<file path="config.mk">
export PLATFORM = ihp-sg13g2
export DESIGN_NAME = mbist_march_ctrl
export DESIGN_NICKNAME = d
export VERILOG_FILES = /design/src/rtl/mbist_march_ctrl.sv
export SDC_FILE = /design/constraint.sdc
export NUM_CORES = 1
export LEC_CHECK = 0
export BUFFER_PORTS_ARGS = -buffer_cell sg13g2_buf_4
export CORE_MARGIN = 20
export CORE_UTILIZATION = 45
export CTS_CLUSTER_SIZE = 7
export DETAILED_ROUTE_END_ITERATION = 8
export PLACE_DENSITY = 0.68
export SETUP_SLACK_MARGIN = 0.1
export SYNTH_ARGS = -nofsm -noshare
export SYNTH_HDL_FRONTEND = slang
export SYNTH_SLANG_ARGS = --single-unit
</file>
<file path="constraint.sdc">
create_clock -name clk -period 1.15 [get_ports clk]
set_input_delay 0.115 -clock clk [delete_from_list [all_inputs] [get_ports clk]]
set_output_delay 0.115 -clock clk [all_outputs]
set_load 0.03 [all_outputs]
</file>
<file path="src/rtl/mbist_march_ctrl.sv">
// ---------------------------------------------------------------------------
// MbistMarchCtrl -- March C- memory built-in self-test controller
//
// Runs the six-element March C- sequence over a 2^ADDR_W x DATA_W memory:
//   M0 up(w0); M1 up(r0,w1); M2 up(r1,w0); M3 down(r0,w1); M4 down(r1,w0);
//   M5 up(r0)
// Writes take one cycle. Reads take two: RD (strobe) then CMP (compare).
// A miscompare parks the controller in a valid/ready handshake that offers
// the failing address to a downstream repair stage. The test resumes at the
// operation after the failing compare once the record is accepted.
//
// Ports
//   clk, rst     : single clock, synchronous active-high reset
//   start        : level, accepted only in IDLE or DONE
//   mem_we       : write strobe to the memory under test
//   mem_re       : read strobe, mem_rdata is valid the following cycle
//   mem_addr     : memory address
//   mem_wdata    : write data (all-0s or all-1s background)
//   mem_rdata    : read data returned by the memory under test
//   fail_valid   : fault record offered to the repair stage
//   fail_addr    : faulty address, stable while fail_valid is high
//   fail_ready   : repair stage accepts the record when high with fail_valid
//   busy         : test in progress, including handshake stalls
//   done         : test finished, held until the next accepted start
//   fail         : sticky, at least one miscompare in this/last test
//   fail_cnt     : miscompare count, saturating at 15
// ---------------------------------------------------------------------------
module mbist_march_ctrl #(
  parameter int ADDR_W = 4,
  parameter int DATA_W = 8
) (
  input  logic              clk,
  input  logic              rst,
  input  logic              start,
  output logic              mem_we,
  output logic              mem_re,
  output logic [ADDR_W-1:0] mem_addr,
  output logic [DATA_W-1:0] mem_wdata,
  input  logic [DATA_W-1:0] mem_rdata,
  output logic              fail_valid,
  output logic [ADDR_W-1:0] fail_addr,
  input  logic              fail_ready,
  output logic              busy,
  output logic              done,
  output logic              fail,
  output logic [3:0]        fail_cnt
);

  typedef enum logic [1:0] {
    IDLE,
    RUN,
    FAIL_HS,
    DONE
  } state_t;

  // Position inside the march: element, address, operation within the
  // element (0 = first, 1 = second) and read phase (0 = RD, 1 = CMP).
  typedef struct packed {
    logic [2:0]        elem;
    logic [ADDR_W-1:0] addr;
    logic              opi;
    logic              ph;
  } pos_t;

  localparam logic [ADDR_W-1:0] ADDR_MAX = '1;
  localparam logic [ADDR_W-1:0] ADDR_ONE = ADDR_W'(1);
  localparam logic [2:0]        ELEM_LAST = 3'd5;
  // Element index past M5; only reached when the final compare fails and
  // the controller must finish the handshake before going to DONE.
  localparam logic [2:0]        ELEM_END = 3'd6;

  state_t state;
  pos_t   pos;
  pos_t   pos_next;
  pos_t   load_pos;

  logic              cur_read;
  logic              cur_cmp;
  logic              cur_val;
  logic              cur_down;
  logic              op_done;
  logic              last_addr;
  logic              last_op;
  logic              mismatch;
  logic              load_read;
  logic              load_we;
  logic              load_re;
  logic [DATA_W-1:0] load_wdata;

  // Element 0 only writes, element 5 only reads; elements 1-4 read first
  // and then write.
  function automatic logic is_read(input logic [2:0] e, input logic o);
    case (e)
      3'd0:    return 1'b0;
      3'd5:    return 1'b1;
      default: return ~o;
    endcase
  endfunction

  // Data value (expected for reads, written for writes) of an operation.
  function automatic logic op_val(input logic [2:0] e, input logic o);
    case (e)
      3'd1, 3'd3: return o;
      3'd2, 3'd4: return ~o;
      default:    return 1'b0;
    endcase
  endfunction

  function automatic logic two_ops(input logic [2:0] e);
    return (e >= 3'd1) && (e <= 3'd4);
  endfunction

  function automatic logic is_down(input logic [2:0] e);
    return (e == 3'd3) || (e == 3'd4);
  endfunction

  // Decode the operation currently executing and work out where the march
  // goes next. An element ends on its last address without wrapping; the
  // following element starts at its own first address.
  always_comb begin
    cur_read  = is_read(pos.elem, pos.opi);
    cur_cmp   = cur_read & pos.ph;
    cur_val   = op_val(pos.elem, pos.opi);
    cur_down  = is_down(pos.elem);
    op_done   = ~cur_read | pos.ph;
    last_addr = cur_down ? (pos.addr == '0) : (pos.addr == ADDR_MAX);
    last_op   = op_done && last_addr && (pos.elem == ELEM_LAST);
    mismatch  = cur_cmp && (mem_rdata != {DATA_W{cur_val}});

    pos_next = pos;
    if (!op_done) begin
      pos_next.ph = 1'b1;
    end else begin
      pos_next.ph = 1'b0;
      if (two_ops(pos.elem) && !pos.opi) begin
        pos_next.opi = 1'b1;
      end else begin
        pos_next.opi = 1'b0;
        if (last_addr) begin
          pos_next.elem = pos.elem + 3'd1;
          pos_next.addr = is_down(pos.elem + 3'd1) ? ADDR_MAX : '0;
        end else begin
          pos_next.addr = cur_down ? (pos.addr - ADDR_ONE) : (pos.addr + ADDR_ONE);
        end
      end
    end
  end

  // Memory strobes are registered, so they are computed from the position
  // the controller is about to execute. After a handshake that position was
  // already advanced past the failing compare and is simply replayed.
  always_comb begin
    load_pos   = (state == FAIL_HS) ? pos : pos_next;
    load_read  = is_read(load_pos.elem, load_pos.opi);
    load_we    = ~load_read;
    load_re    = load_read & ~load_pos.ph;
    load_wdata = {DATA_W{op_val(load_pos.elem, load_pos.opi)}};
  end

  // Main controller FSM. Every output is a register updated here. Reset
  // wins over everything and drops any pending fault record unaccepted.
  always_ff @(posedge clk) begin
    if (rst) begin
      state      <= IDLE;
      pos        <= '0;
      mem_we     <= 1'b0;
      mem_re     <= 1'b0;
      mem_addr   <= '0;
      mem_wdata  <= '0;
      fail_valid <= 1'b0;
      fail_addr  <= '0;
      busy       <= 1'b0;
      done       <= 1'b0;
      fail       <= 1'b0;
      fail_cnt   <= 4'd0;
    end else begin
      case (state)
        IDLE, DONE: begin
          if (start) begin
            // First operation is M0 w0 at address 0.
            state      <= RUN;
            pos        <= '0;
            mem_we     <= 1'b1;
            mem_re     <= 1'b0;
            mem_addr   <= '0;
            mem_wdata  <= '0;
            fail_valid <= 1'b0;
            busy       <= 1'b1;
            done       <= 1'b0;
            fail       <= 1'b0;
            fail_cnt   <= 4'd0;
          end
        end

        RUN: begin
          if (mismatch) begin
            state      <= FAIL_HS;
            pos        <= pos_next;
            mem_we     <= 1'b0;
            mem_re     <= 1'b0;
            fail_valid <= 1'b1;
            fail_addr  <= pos.addr;
            fail       <= 1'b1;
            if (fail_cnt != 4'hF) begin
              fail_cnt <= fail_cnt + 4'd1;
            end
          end else if (last_op) begin
            state  <= DONE;
            mem_we <= 1'b0;
            mem_re <= 1'b0;
            busy   <= 1'b0;
            done   <= 1'b1;
          end else begin
            pos       <= pos_next;
            mem_we    <= load_we;
            mem_re    <= load_re;
            mem_addr  <= load_pos.addr;
            mem_wdata <= load_wdata;
          end
        end

        FAIL_HS: begin
          if (fail_ready) begin
            fail_valid <= 1'b0;
            if (pos.elem == ELEM_END) begin
              state <= DONE;
              busy  <= 1'b0;
              done  <= 1'b1;
            end else begin
              state     <= RUN;
              mem_we    <= load_we;
              mem_re    <= load_re;
              mem_addr  <= load_pos.addr;
              mem_wdata <= load_wdata;
            end
          end
        end

        default: begin
          state <= IDLE;
        end
      endcase
    end
  end

endmodule
</file>
==> results of run 1 <==
[power breakdown]
| part | internal, mW | switching (mW) |
|---|---|---|
| Combinational | 0.151 | 0.169 |
| Sequential | 1.45 | 0.0138 |
| Clock | 0.340 | 0.272 |
| Total | 1.94 | 0.455 |
[critical path: stages, from the launching register on]
cell and delay (ns):
dfrbpq_2 0.23, nor2b_2 0.15, o21ai_1 0.11, a21oi_2 0.11, buf_1 0.11, a21oi_2 0.07
o21ai_1 0.10, buf_2 0.12, buf_8 0.09, buf_8 0.07, nor2b_2 0.10, nor3_2 0.03
[stage by stage]
step                setup TNS (ns)  std cells  setup slack, ns  power [mW]
finish                       -4.97        486           -0.258        2.39
global route                 -6.88        486           -0.342        2.49
CTS                          -3.08        479           -0.188        2.37
detailed placement           -3.88        437           -0.224        1.75
global placement             -2.70        437           -0.164        1.75
floorplan                   -0.644        332           -0.121        1.62
[how the worst min path moves through the flow]
| stage | cells after the start | from | end | slack [ns] |
|---|---|---|---|---|
| global route | 2 | rst | fail | 0.04 |
| CTS | 2 | rst | fail | 0.05 |
| global placement | 2 | rst | busy | 0.27 |
| floorplan | 2 | rst | fail_cnt[2] | 0.28 |
| finish | 2 | rst | fail | 0.06 |
| detailed placement | 2 | rst | busy | 0.28 |
[layout make-up]
type | instances | area (um2)
clock inverters | 2 | 10.9
clock buffers | 14 | 167
inverters | 17 | 92.5
flip-flops and latches | 30 | 1480
repair buffers | 166 | 1730
tie cells | 30 | 218
multi-input cells | 227 | 2450
fillers | 414 | 2380
[routing by layer]
layer   vias up  share of wire [%]
Metal1     1410                  -
Metal3       92                 39
Metal4        0                4.4
Metal2     1264                 57
Metal5        -                  0
[flip-flops by register name, indices dropped and copies added, names as in the netlist, 2 cells and up]
signal / count
pos: 9
fail_addr: 4
fail_cnt: 4
mem_addr: 4
state: 2
[kinds of logic (layout without fill, tap and decap cells)]
logic type / after synthesis / in the layout / synth area share [%]
AND/OR/NAND/NOR: 144 / 144 / 33.1
AO/OA/AOI/OAI: 78 / 78 / 19.7
buffers and inverters: 45 / 199 / 8.08
flip-flops: 30 / 30 / 36.8
multiplexers: 4 / 4 / 1.86
other: 1 / 30 / 0.182
XOR/XNOR: 1 / 1 / 0.363
[cells in the final DEF, fill, tap and decap left out, drive strengths merged]
cell and count:
buf 180, a21oi 43, nand2 33, tiehi 30, dfrbpq 30, nand3 20
inv 19, o21ai 17, nor2 16, nor2b 13, nand2b 12, nor3 10
and2 9, nand4 7, a221oi 7, and3 6, and4 6, a22oi 6
a21o 5, nor4 5, mux2 4, or2 3, nand3b 3, xnor2 1
or3 1
[timing repair]
item | CTS | global route
endpoints found under the hold margin | 0 | 0
gates resized for setup | 44 | 31
setup buffers | 26 | 7
setup endpoints to repair | 29 | 30
pin swaps | 36 | 35
==> results.md, run 1 <==
* Max Fclk at 710 MHz
* Dpl cell area at 5350 um2
* Main flop type after synthesis: dfrbpq_1
* Top cells by area, synth: dfrbpq_1 37%, a21oi_1 9.3%, nand2_1 5.8%
* Largest area contributor in the netlist: dfrbpq_1
* Max-cap violations at 0
* Max Slew Vio Count at 0
* Crit-path max FO at 7
* Total routing usage reported by global routing at 8.04%
* Status: complete, but fails checks
* Mapped Area at 4000 um2
* Slew HR at 90.4%
* Yosys top cell area share at 36.8%
* CTS Buf Count at 9
* Synth warn at 1
* Fin crit share at 122%
* Clk Latency, worst-skew pair at 0.22 ns
* CTS root buffer: buf_4
* R2r worst-path depth at 11
* Worst EP required at 1.25 ns
* Critical path launch point: pos[8]
* Crit Path Class: reg2reg
* Sequential fraction of the synthesis area at 36.8%
* Failing checks: negative setup slack
* Clock Sink Count at 30
* Port Buffers at 37
* Clock buffer depth at 2
* Worst-Margin Slew at 0.240 ns
* WL final at 10400 um
* Synth Register Bits at 30
* Reg2reg setup slack at -0.26 ns
* Final setup violation count at 30
* DIE AREA at 18000 um2
* Remaining routing DRC violations at 0
* Syn avg cell area at 13.2 um2
* Total grt overflow at 0
* Largest net degree at the start of global routing at 9
* Fin nets at 493
* # hold bufs at CTS at 0
* Final Skew at 0.00625 ns
* Fin area at 6150 um2
* Worst r2r src: pos[8]
* Initial Util at 46.8%
* Die W at 134 um
* Peak VDD IR at 3810 uV
* Global Route Metal3 Usage at 10.8%
* CP Data Arrival Time at 1.51 ns
* Yosys cell types at 32
* Tap cells at 0
* Capture point of the worst path: mem_addr[2]
* Power density cells at 389 nW/um2
* Detailed-route wire length per cell at 21.4 um
* Most common cell in the synthesized netlist: a21oi_1
* Vias in the first global route at 2575
* Die Y-Extent at 134 um
* Top cells by instance count after synthesis: 41 x a21oi_1, 32 x nand2_1, 30 x dfrbpq_1
* PnR worst setup slack at -0.258 ns
* Metal2 usage at 23.0%
* Area Growth Syn to Fin at 53.9%
* Worst Hold Slack at 0.0561 ns
* Vias per inst at 5.69
* Pre-antenna DRT Iters at 4
* Metal4 Resource Use GR at 0%
* Final antenna-violating net count at 0
* Final design utilization at 72.1%
* Row count at 24
* CTS clk-pin slew, worst paths at 0.04 ns
* GRT busiest layer: Metal2
* H-tree depth at 3
* Antenna Cells at 0
* Crit start category: flop
* Syn Inst Count at 303
* Metal4 WL at 456 um
* Core footprint at 8530 um2
* RSZ-0062 raised after global routing: true
* Routed wl Metal3 at 4050 um
* Global placer's final weighted congestion at 0.483
* Fin. Hold Viols at 0
* Initial antenna violation count at 0
* Wl on Metal2 at 5870 um
* CTS tree: built
* Fraction of layout cells with a size suffix above 1 at 30.7%
* Hold Crit Class: in2reg
* Vias after detailed routing at 2766
* Max-fanout violation count at 0
* First-pass GRT wire length at 16000 um
* Top-Level Pins at 38
* Nature of the critical path endpoint: flop
* Post-DP HPWL at 7710 um
* Static Leakage at 192 nW
* FF-to-FF End: mem_addr[2]
* Period minus WS final at 1.41 ns
* DR iter-0 viols at 194
No activity file was read; power rests on OpenSTA's default activity.
==> run 2, diff against run 1 <==
PLACE_DENSITY = 0.66   (was 0.68)
RECOVER_POWER = 25   (was default)
SLEW_MARGIN = 40   (was default)
clock period = 1.35 ns   (was 1.15 ns; I/O delays follow)
==> run 2 against run 1 <==
The flow now finishes without violations. Sequential power is 15% lower. Cell count is 5.1% lower. Combinational power fell by 31%. Setup slack better by 0.28 ns. Highest routed layer is now Metal5. Critical path depth decreased by 2. Worst hold slack gained 0.17 ns. Count of clock-buffer cells in the layout is 5 lower. Largest power group unchanged. Largest cell class unchanged. Clock skew rose by 0.0022 ns.
==> results.md, run 2 (same netlist as run 1, synthesis figures left out) <==
* Status: finished clean
* Total chip power at 1.94 mW (-19%)
* Worst-Margin Slew at 0.268 ns (+0.0283 ns)
* Fin nets at 473 (-4.1%)
* Max-fanout violation count at 0 (unchanged)
* First-pass GRT wire length at 15400 um (-3.6%)
* Crit start category: flop
* Global placer's final weighted congestion at 0.475 (-1.6%)
* Hold Crit Class: in2reg
* Metal4 WL at 552 um (+21%)
* H-tree depth at 3 (unchanged)
* Nature of the critical path endpoint: flop
* Fin. Hold Viols at 0 (unchanged)
* Die Y-Extent at 134 um (unchanged)
* Remaining routing DRC violations at 0 (unchanged)
* Antenna Cells at 0 (unchanged)
* Tap cells at 0 (unchanged)
* WL final at 10000 um (-3.4%)
* Clk Latency, worst-skew pair at 0.22 ns (about the same)
* Crit-path max FO at 4 (-3)
* Psw at 367 uW (-19%)
* Max-cap violations at 0 (unchanged)
* Detailed-route wire length per cell at 21.8 um (+1.9%)
* Final setup violation count at 0 (-100%)
* Max Fclk at 751 MHz (+5.7%)
* Worst Hold Slack at 0.225 ns (+0.169 ns)
* Reg2reg setup slack at 0.02 ns (+0.28 ns)
* Max Slew Vio Count at 0 (unchanged)
* Most frequent cells in the layout: 87 x buf_1, 41 x buf_4, 30 x tiehi
* Clock buffer depth at 2 (unchanged)
* Critical path launch point: pos[3]
* Initial antenna violation count at 0 (unchanged)
* Vias after detailed routing at 2657 (-3.9%)
* Routed wl Metal3 at 4120 um (+1.7%)
* Static Leakage at 203 nW (+5.3%)
* Worst EP required at 1.43 ns (+0.18 ns)
* Non-Filler Instances at 461 (-5.1%)
* Row count at 24 (unchanged)
* Area Growth Syn to Fin at 46.2%
* # hold bufs at CTS at 0 (unchanged)
* Largest net degree at the start of global routing at 9 (unchanged)
* Int Pwr at 1.57 mW (-19%)
* Capture point of the worst path: pos[6]
* RSZ-0062 raised after global routing: true
* CTS Buf Count at 9 (unchanged)
* Die W at 134 um (unchanged)
* Slew HR at 89.3% (-1.1 points)
* Vias in the first global route at 2523 (-2.0%)
* Core footprint at 8530 um2 (unchanged)
* Worst r2r src: pos[3]
* Fill cells at 451 (+8.9%)
* Final Skew at 0.00845 ns (+0.00219 ns)
* Fin crit share at 98.7% (-24 points)
* Fraction of layout cells with a size suffix above 1 at 28.9% (-1.8 points)
* Crit Path Class: reg2reg
* Top-Level Pins at 38 (unchanged)
* Dpl cells at 407 (-6.9%)
* Dpl cell area at 5030 um2 (-6.0%)
* Total grt overflow at 0 (unchanged)
* Pre-antenna DRT Iters at 4 (unchanged)
* Clock Sink Count at 30 (unchanged)
* CP Data Arrival Time at 1.41 ns (-0.10 ns)
* Most flops, register: pos
* Period minus WS final at 1.33 ns (-0.0755 ns)
* Max reg flops at 9 (unchanged)
* CTS root buffer: buf_4
* Comb power frac at 11.4% (-2.0 points)
* FF-to-FF End: pos[6]
* Total routing usage reported by global routing at 7.61% (-0.43 points)
* Clock share of power at 24.4% (-1.2 points)
* Peak VDD IR at 2660 uV (-30%)
* Seq pwr share at 64.2% (+3.2 points)
* DR iter-0 viols at 160 (-18%)
* Post-DP HPWL at 7420 um (-3.8%)
* Initial Util at 46.8% (unchanged)
* DIE AREA at 18000 um2 (unchanged)
* R2r worst-path depth at 9 (-2)
* Wl on Metal2 at 5330 um (-9.3%)
* Port Buffers at 37 (unchanged)
* Max Used Layer: Metal5
* Sw Ratio at 19.0% (-0.050 points)
* Commonest non-fill, non-tap cell in the layout: buf_1
* Final antenna-violating net count at 0 (unchanged)
* Vias per inst at 5.76 (+1.3%)
* CTS tree: built
* Power density cells at 332 nW/um2 (-15%)
* Fin area at 5840 um2 (-5.0%)
* CTS clk-pin slew, worst paths at 0.04 ns (about the same)
* Final setup TNS at 0 ns (+4.97 ns)
## run 2: cell types whose count changed in the layout (fill, tap and decap cells not counted), moves of 2 or more
cell	previous run	this run
inv_1	19	17
buf_2	24	19
buf_8	12	8
buf_4	48	41
nor2b_1	7	9
nor3_2	7	5
inv_2	0	2
buf_1	96	87
nor3_1	3	5
nor2b_2	6	4
## run 2: cell type report
class | instances | area, um2 | area share, %
flip-flops and latches | 30 | 1480 | 25.4
clock inverters | 2 | 10.9 | 0.186
clock buffers | 9 | 131 | 2.24
repair buffers | 146 | 1460 | 24.9
tie cells | 30 | 218 | 3.73
inverters | 17 | 96.2 | 1.65
multi-input cells | 227 | 2450 | 41.9
## run 2: critical path: stages (launching register included)
cell and delay, ns:
dfrbpq_2 0.19, and3_1 0.14, and2_2 0.12, buf_1 0.08, nand4_1 0.18, a21oi_2 0.13
buf_1 0.10, buf_2 0.08, o21ai_1 0.06, a221oi_1 0.12
## run 2: per-stage QoR
step / setup slack (ns) / util (%)
6_report: 0.0178 / 68.5
3_3_place_gp: -0.0342 / 59.0
3_5_place_dp: -0.0520 / 59.0
4_1_cts: 0.0406 / 65.1
5_1_grt: -0.0790 / 68.5
2_1_floorplan: 0.0746 / -
## run 2: how the worst min path moves through the flow
stage	start	to	slack (ns)	cells after the start
after floorplan	rst	fail_cnt[2]	0.30	2
after global placement	done	done	0.29	2
after detailed placement	done	done	0.29	2
after CTS	rst	pos[5]	0.21	3
after global routing	rst	pos[5]	0.22	3
final	rst	pos[5]	0.23	3
## run 2: what timing repair did
action                                  in CTS  in global routing
pin swaps                                   27                 36
setup buffers                               32                 11
endpoints found under the setup margin      25                 29
resized for setup                           38                 49
## run 2: power groups by stage
| stage | clock [mW] | combinational, mW | sequential [mW] |
|---|---|---|---|
| floorplan | 0 | 0.111 | 1.27 |
| global placement | 0 | 0.204 | 1.26 |
| global route | 0.533 | 0.241 | 1.24 |
| CTS | 0.492 | 0.217 | 1.24 |
| finish | 0.472 | 0.221 | 1.24 |
| detailed placement | 0 | 0.205 | 1.26 |
## run 2: per-layer routing
metal   vias up  track usage (%)
Metal5        -                0
Metal4        2            0.425
Metal3      100             11.1
Metal2     1193             20.2
Metal1     1362                -
==> run 3, diff against run 2 <==
PLACE_DENSITY = 0.65   (was 0.66)
REMOVE_ABC_BUFFERS = 1   (was default)
==> run 3 against run 2 <==
The run now ends with negative setup slack unresolved. Count of clock-buffer cells in the layout did not move. Critical endpoint is now pos[2]. Clock power increased by 1%. Largest cell class unchanged. Register-to-register slack worse by 0.03 ns. Fmax fell by 2.2%. Cell area fell by 2.3%.
==> results.md, run 3 (same netlist as run 1, synthesis figures left out) <==
* Commonest non-fill, non-tap cell in the layout: buf_1
* FF-to-FF End: pos[2]
* Fill cells at 461 (+2.2%)
* Initial antenna violation count at 0 (unchanged)
* Worst path slowest cell: dfrbpq_2
* Max-cap violations at 0 (unchanged)
* CTS root buffer: buf_4
* Most frequent cells in the layout: 77 x buf_1, 41 x buf_4, 30 x tiehi
* Fin. Hold Viols at 0 (unchanged)
* Final antenna-violating net count at 0 (unchanged)
* WL final at 9920 um (-1.1%)
* Final design utilization at 66.9% (-1.6 points)
* Peak VDD IR at 6090 uV (+130%)
* Area Growth Syn to Fin at 42.8%
* Final setup violation count at 1 (+1)
* Top-Level Pins at 38 (unchanged)
* Hold Crit Class: in2reg
* Hold_sp: rst
* Reg2reg setup slack at -0.01 ns (-0.03 ns)
* Most used cell, CP: buf_1
* Nature of the critical path endpoint: flop
* Tap cells at 0 (unchanged)
* Dpl cells at 412 (+1.2%)
* Vias per inst at 5.88 (+1.9%)
* Pre-antenna DRT Iters at 4 (unchanged)
* Final setup TNS at -0.0122 ns (-0.0122 ns)
* Worst EP required at 1.44 ns (about the same)
* Vias after detailed routing at 2638 (-0.72%)
* Status: complete, but fails checks
* Worst Hold Slack at 0.0826 ns (-0.143 ns)
* Max reg flops at 9 (unchanged)
* Remaining routing DRC violations at 0 (unchanged)
* First-pass GRT wire length at 15700 um (+1.6%)
* Slew HR at 92.0% (+2.7 points)
* Die W at 134 um (unchanged)
* Critical path launch point: pos[8]
* WHS Endpoint: pos[8]
* Static Leakage at 208 nW (+2.7%)
* Max Fclk at 734 MHz (-2.2%)
* Core footprint at 8530 um2 (unchanged)
* Vias in the first global route at 2546 (+0.91%)
* RSZ-0062 raised after global routing: true
* H-tree depth at 3 (unchanged)
* CTS tree: built
* Post-DP HPWL at 7570 um (+2.0%)
* Fraction of layout cells with a size suffix above 1 at 26.3% (-2.6 points)
* CTS Buf Count at 9 (unchanged)
* Most flops, register: pos
* PnR worst setup slack at -0.0122 ns (-0.0300 ns)
* Hold depth at 2 (-1)
* Max-fanout violation count at 0 (unchanged)
* Clk Latency, worst-skew pair at 0.22 ns (about the same)
* Fin crit share at 101% (+2.2 points)
* Crit Path Class: reg2reg
* Initial Util at 46.8% (unchanged)
* Detailed-route wire length per cell at 22.1 um (+1.5%)
* Period minus WS final at 1.36 ns (+0.0300 ns)
* Critical-path cell list: nor2b_2 > buf_1 > a22oi_1 > buf_1 > nand2_2 > buf_2 > a21oi_2 > nor2_2 > o21ai_1 > buf_1 > a21oi_1
* Clock buffer depth at 2 (unchanged)
* Final Skew at 0.00823 ns (-0.000213 ns)
* DR iter-0 viols at 240 (+50%)
* Total routing usage reported by global routing at 7.69% (+0.080 points)
* CTS clk-pin slew, worst paths at 0.04 ns (about the same)
* DIE AREA at 18000 um2 (unchanged)
* Worst r2r src: pos[8]
* CP Data Arrival Time at 1.45 ns (+0.04 ns)
* Row count at 24 (unchanged)
* Power density cells at 343 nW/um2 (+3.3%)
* Total grt overflow at 0 (unchanged)
* Crit-path max FO at 6 (+2)
* R2r worst-path depth at 11 (+2)
* Port Buffers at 37 (unchanged)
* Failing checks: negative setup slack
* Die Y-Extent at 134 um (unchanged)
* Non-Filler Instances at 449 (-2.6%)
* Global placer's final weighted congestion at 0.477 (+0.32%)
* Critical path's largest stage delay at 0.20 ns (about the same)
* Largest net degree at the start of global routing at 9 (unchanged)
* Worst-Margin Slew at 0.200 ns (-0.0686 ns)
* Crit start category: flop
* Clock Sink Count at 30 (unchanged)
* Max Slew Vio Count at 0 (unchanged)
* Fin nets at 461 (-2.5%)
* Antenna Cells at 0 (unchanged)
## run 3: cell types whose count changed in the layout (fill, tap and decap cells not counted), moves of 3 or more
cell,delta
buf_2,-3
a21oi_2,-7
nand2_1,+7
a21oi_1,+7
buf_1,-10
nand2_2,-7
## run 3: repair_timing
item,in CTS,in global routing
endpoints found under the setup margin,28,29
gates resized for setup,34,34
hold buffers,0,0
setup buffers,20,6
pin swaps,21,28
## run 3: report_power, final
group / internal (mW) / switching, mW / total (mW)
sequential: 1.23 / 0.0135 / 1.24
combinational: 0.0999 / 0.133 / 0.233
clock: 0.248 / 0.229 / 0.477
## run 3: through the flow
step	power, mW	worst slack (ns)	cell area (um2)
CTS	1.96	0.0415	5540
global placement	1.47	-0.0666	5090
finish	1.95	-0.0122	5710
floorplan	1.36	-0.203	3980
detailed placement	1.47	-0.0660	5090
global route	2.03	-0.107	5710
## run 3: layout make-up
type | count | area, um2 | area share, %
inverters | 17 | 92.5 | 1.62
multi-input cells | 227 | 2400 | 42.0
clock inverters | 2 | 10.9 | 0.191
clock buffers | 9 | 131 | 2.29
repair buffers | 134 | 1380 | 24.2
tie cells | 30 | 218 | 3.82
flip-flops and latches | 30 | 1480 | 25.9
## run 3: worst max-delay path, delay by kind of cell, from the launching register on
family	cells	cell delay (ns)
simple gates	3	0.26
compound gates	4	0.37
buf+inv	4	0.41
flops	1	0.20
## run 3: layer usage
metal   vias up  GRT usage, %  wire [um]
Metal5        -             0         24
Metal4        2             0        746
Metal3      103          11.3       4070
Metal2     1191          20.6       5080
Metal1     1342             -          -
## run 3: worst max-delay path by stage
stage / end / slack, ns / cells past startpoint
4_1_cts: mem_we / 0.04 / 9
6_report: pos[2] / -0.01 / 11
3_5_place_dp: pos[2] / -0.07 / 8
5_1_grt: mem_addr[0] / -0.11 / 8
3_3_place_gp: pos[3] / -0.07 / 8
2_1_floorplan: mem_addr[3] / -0.20 / 7
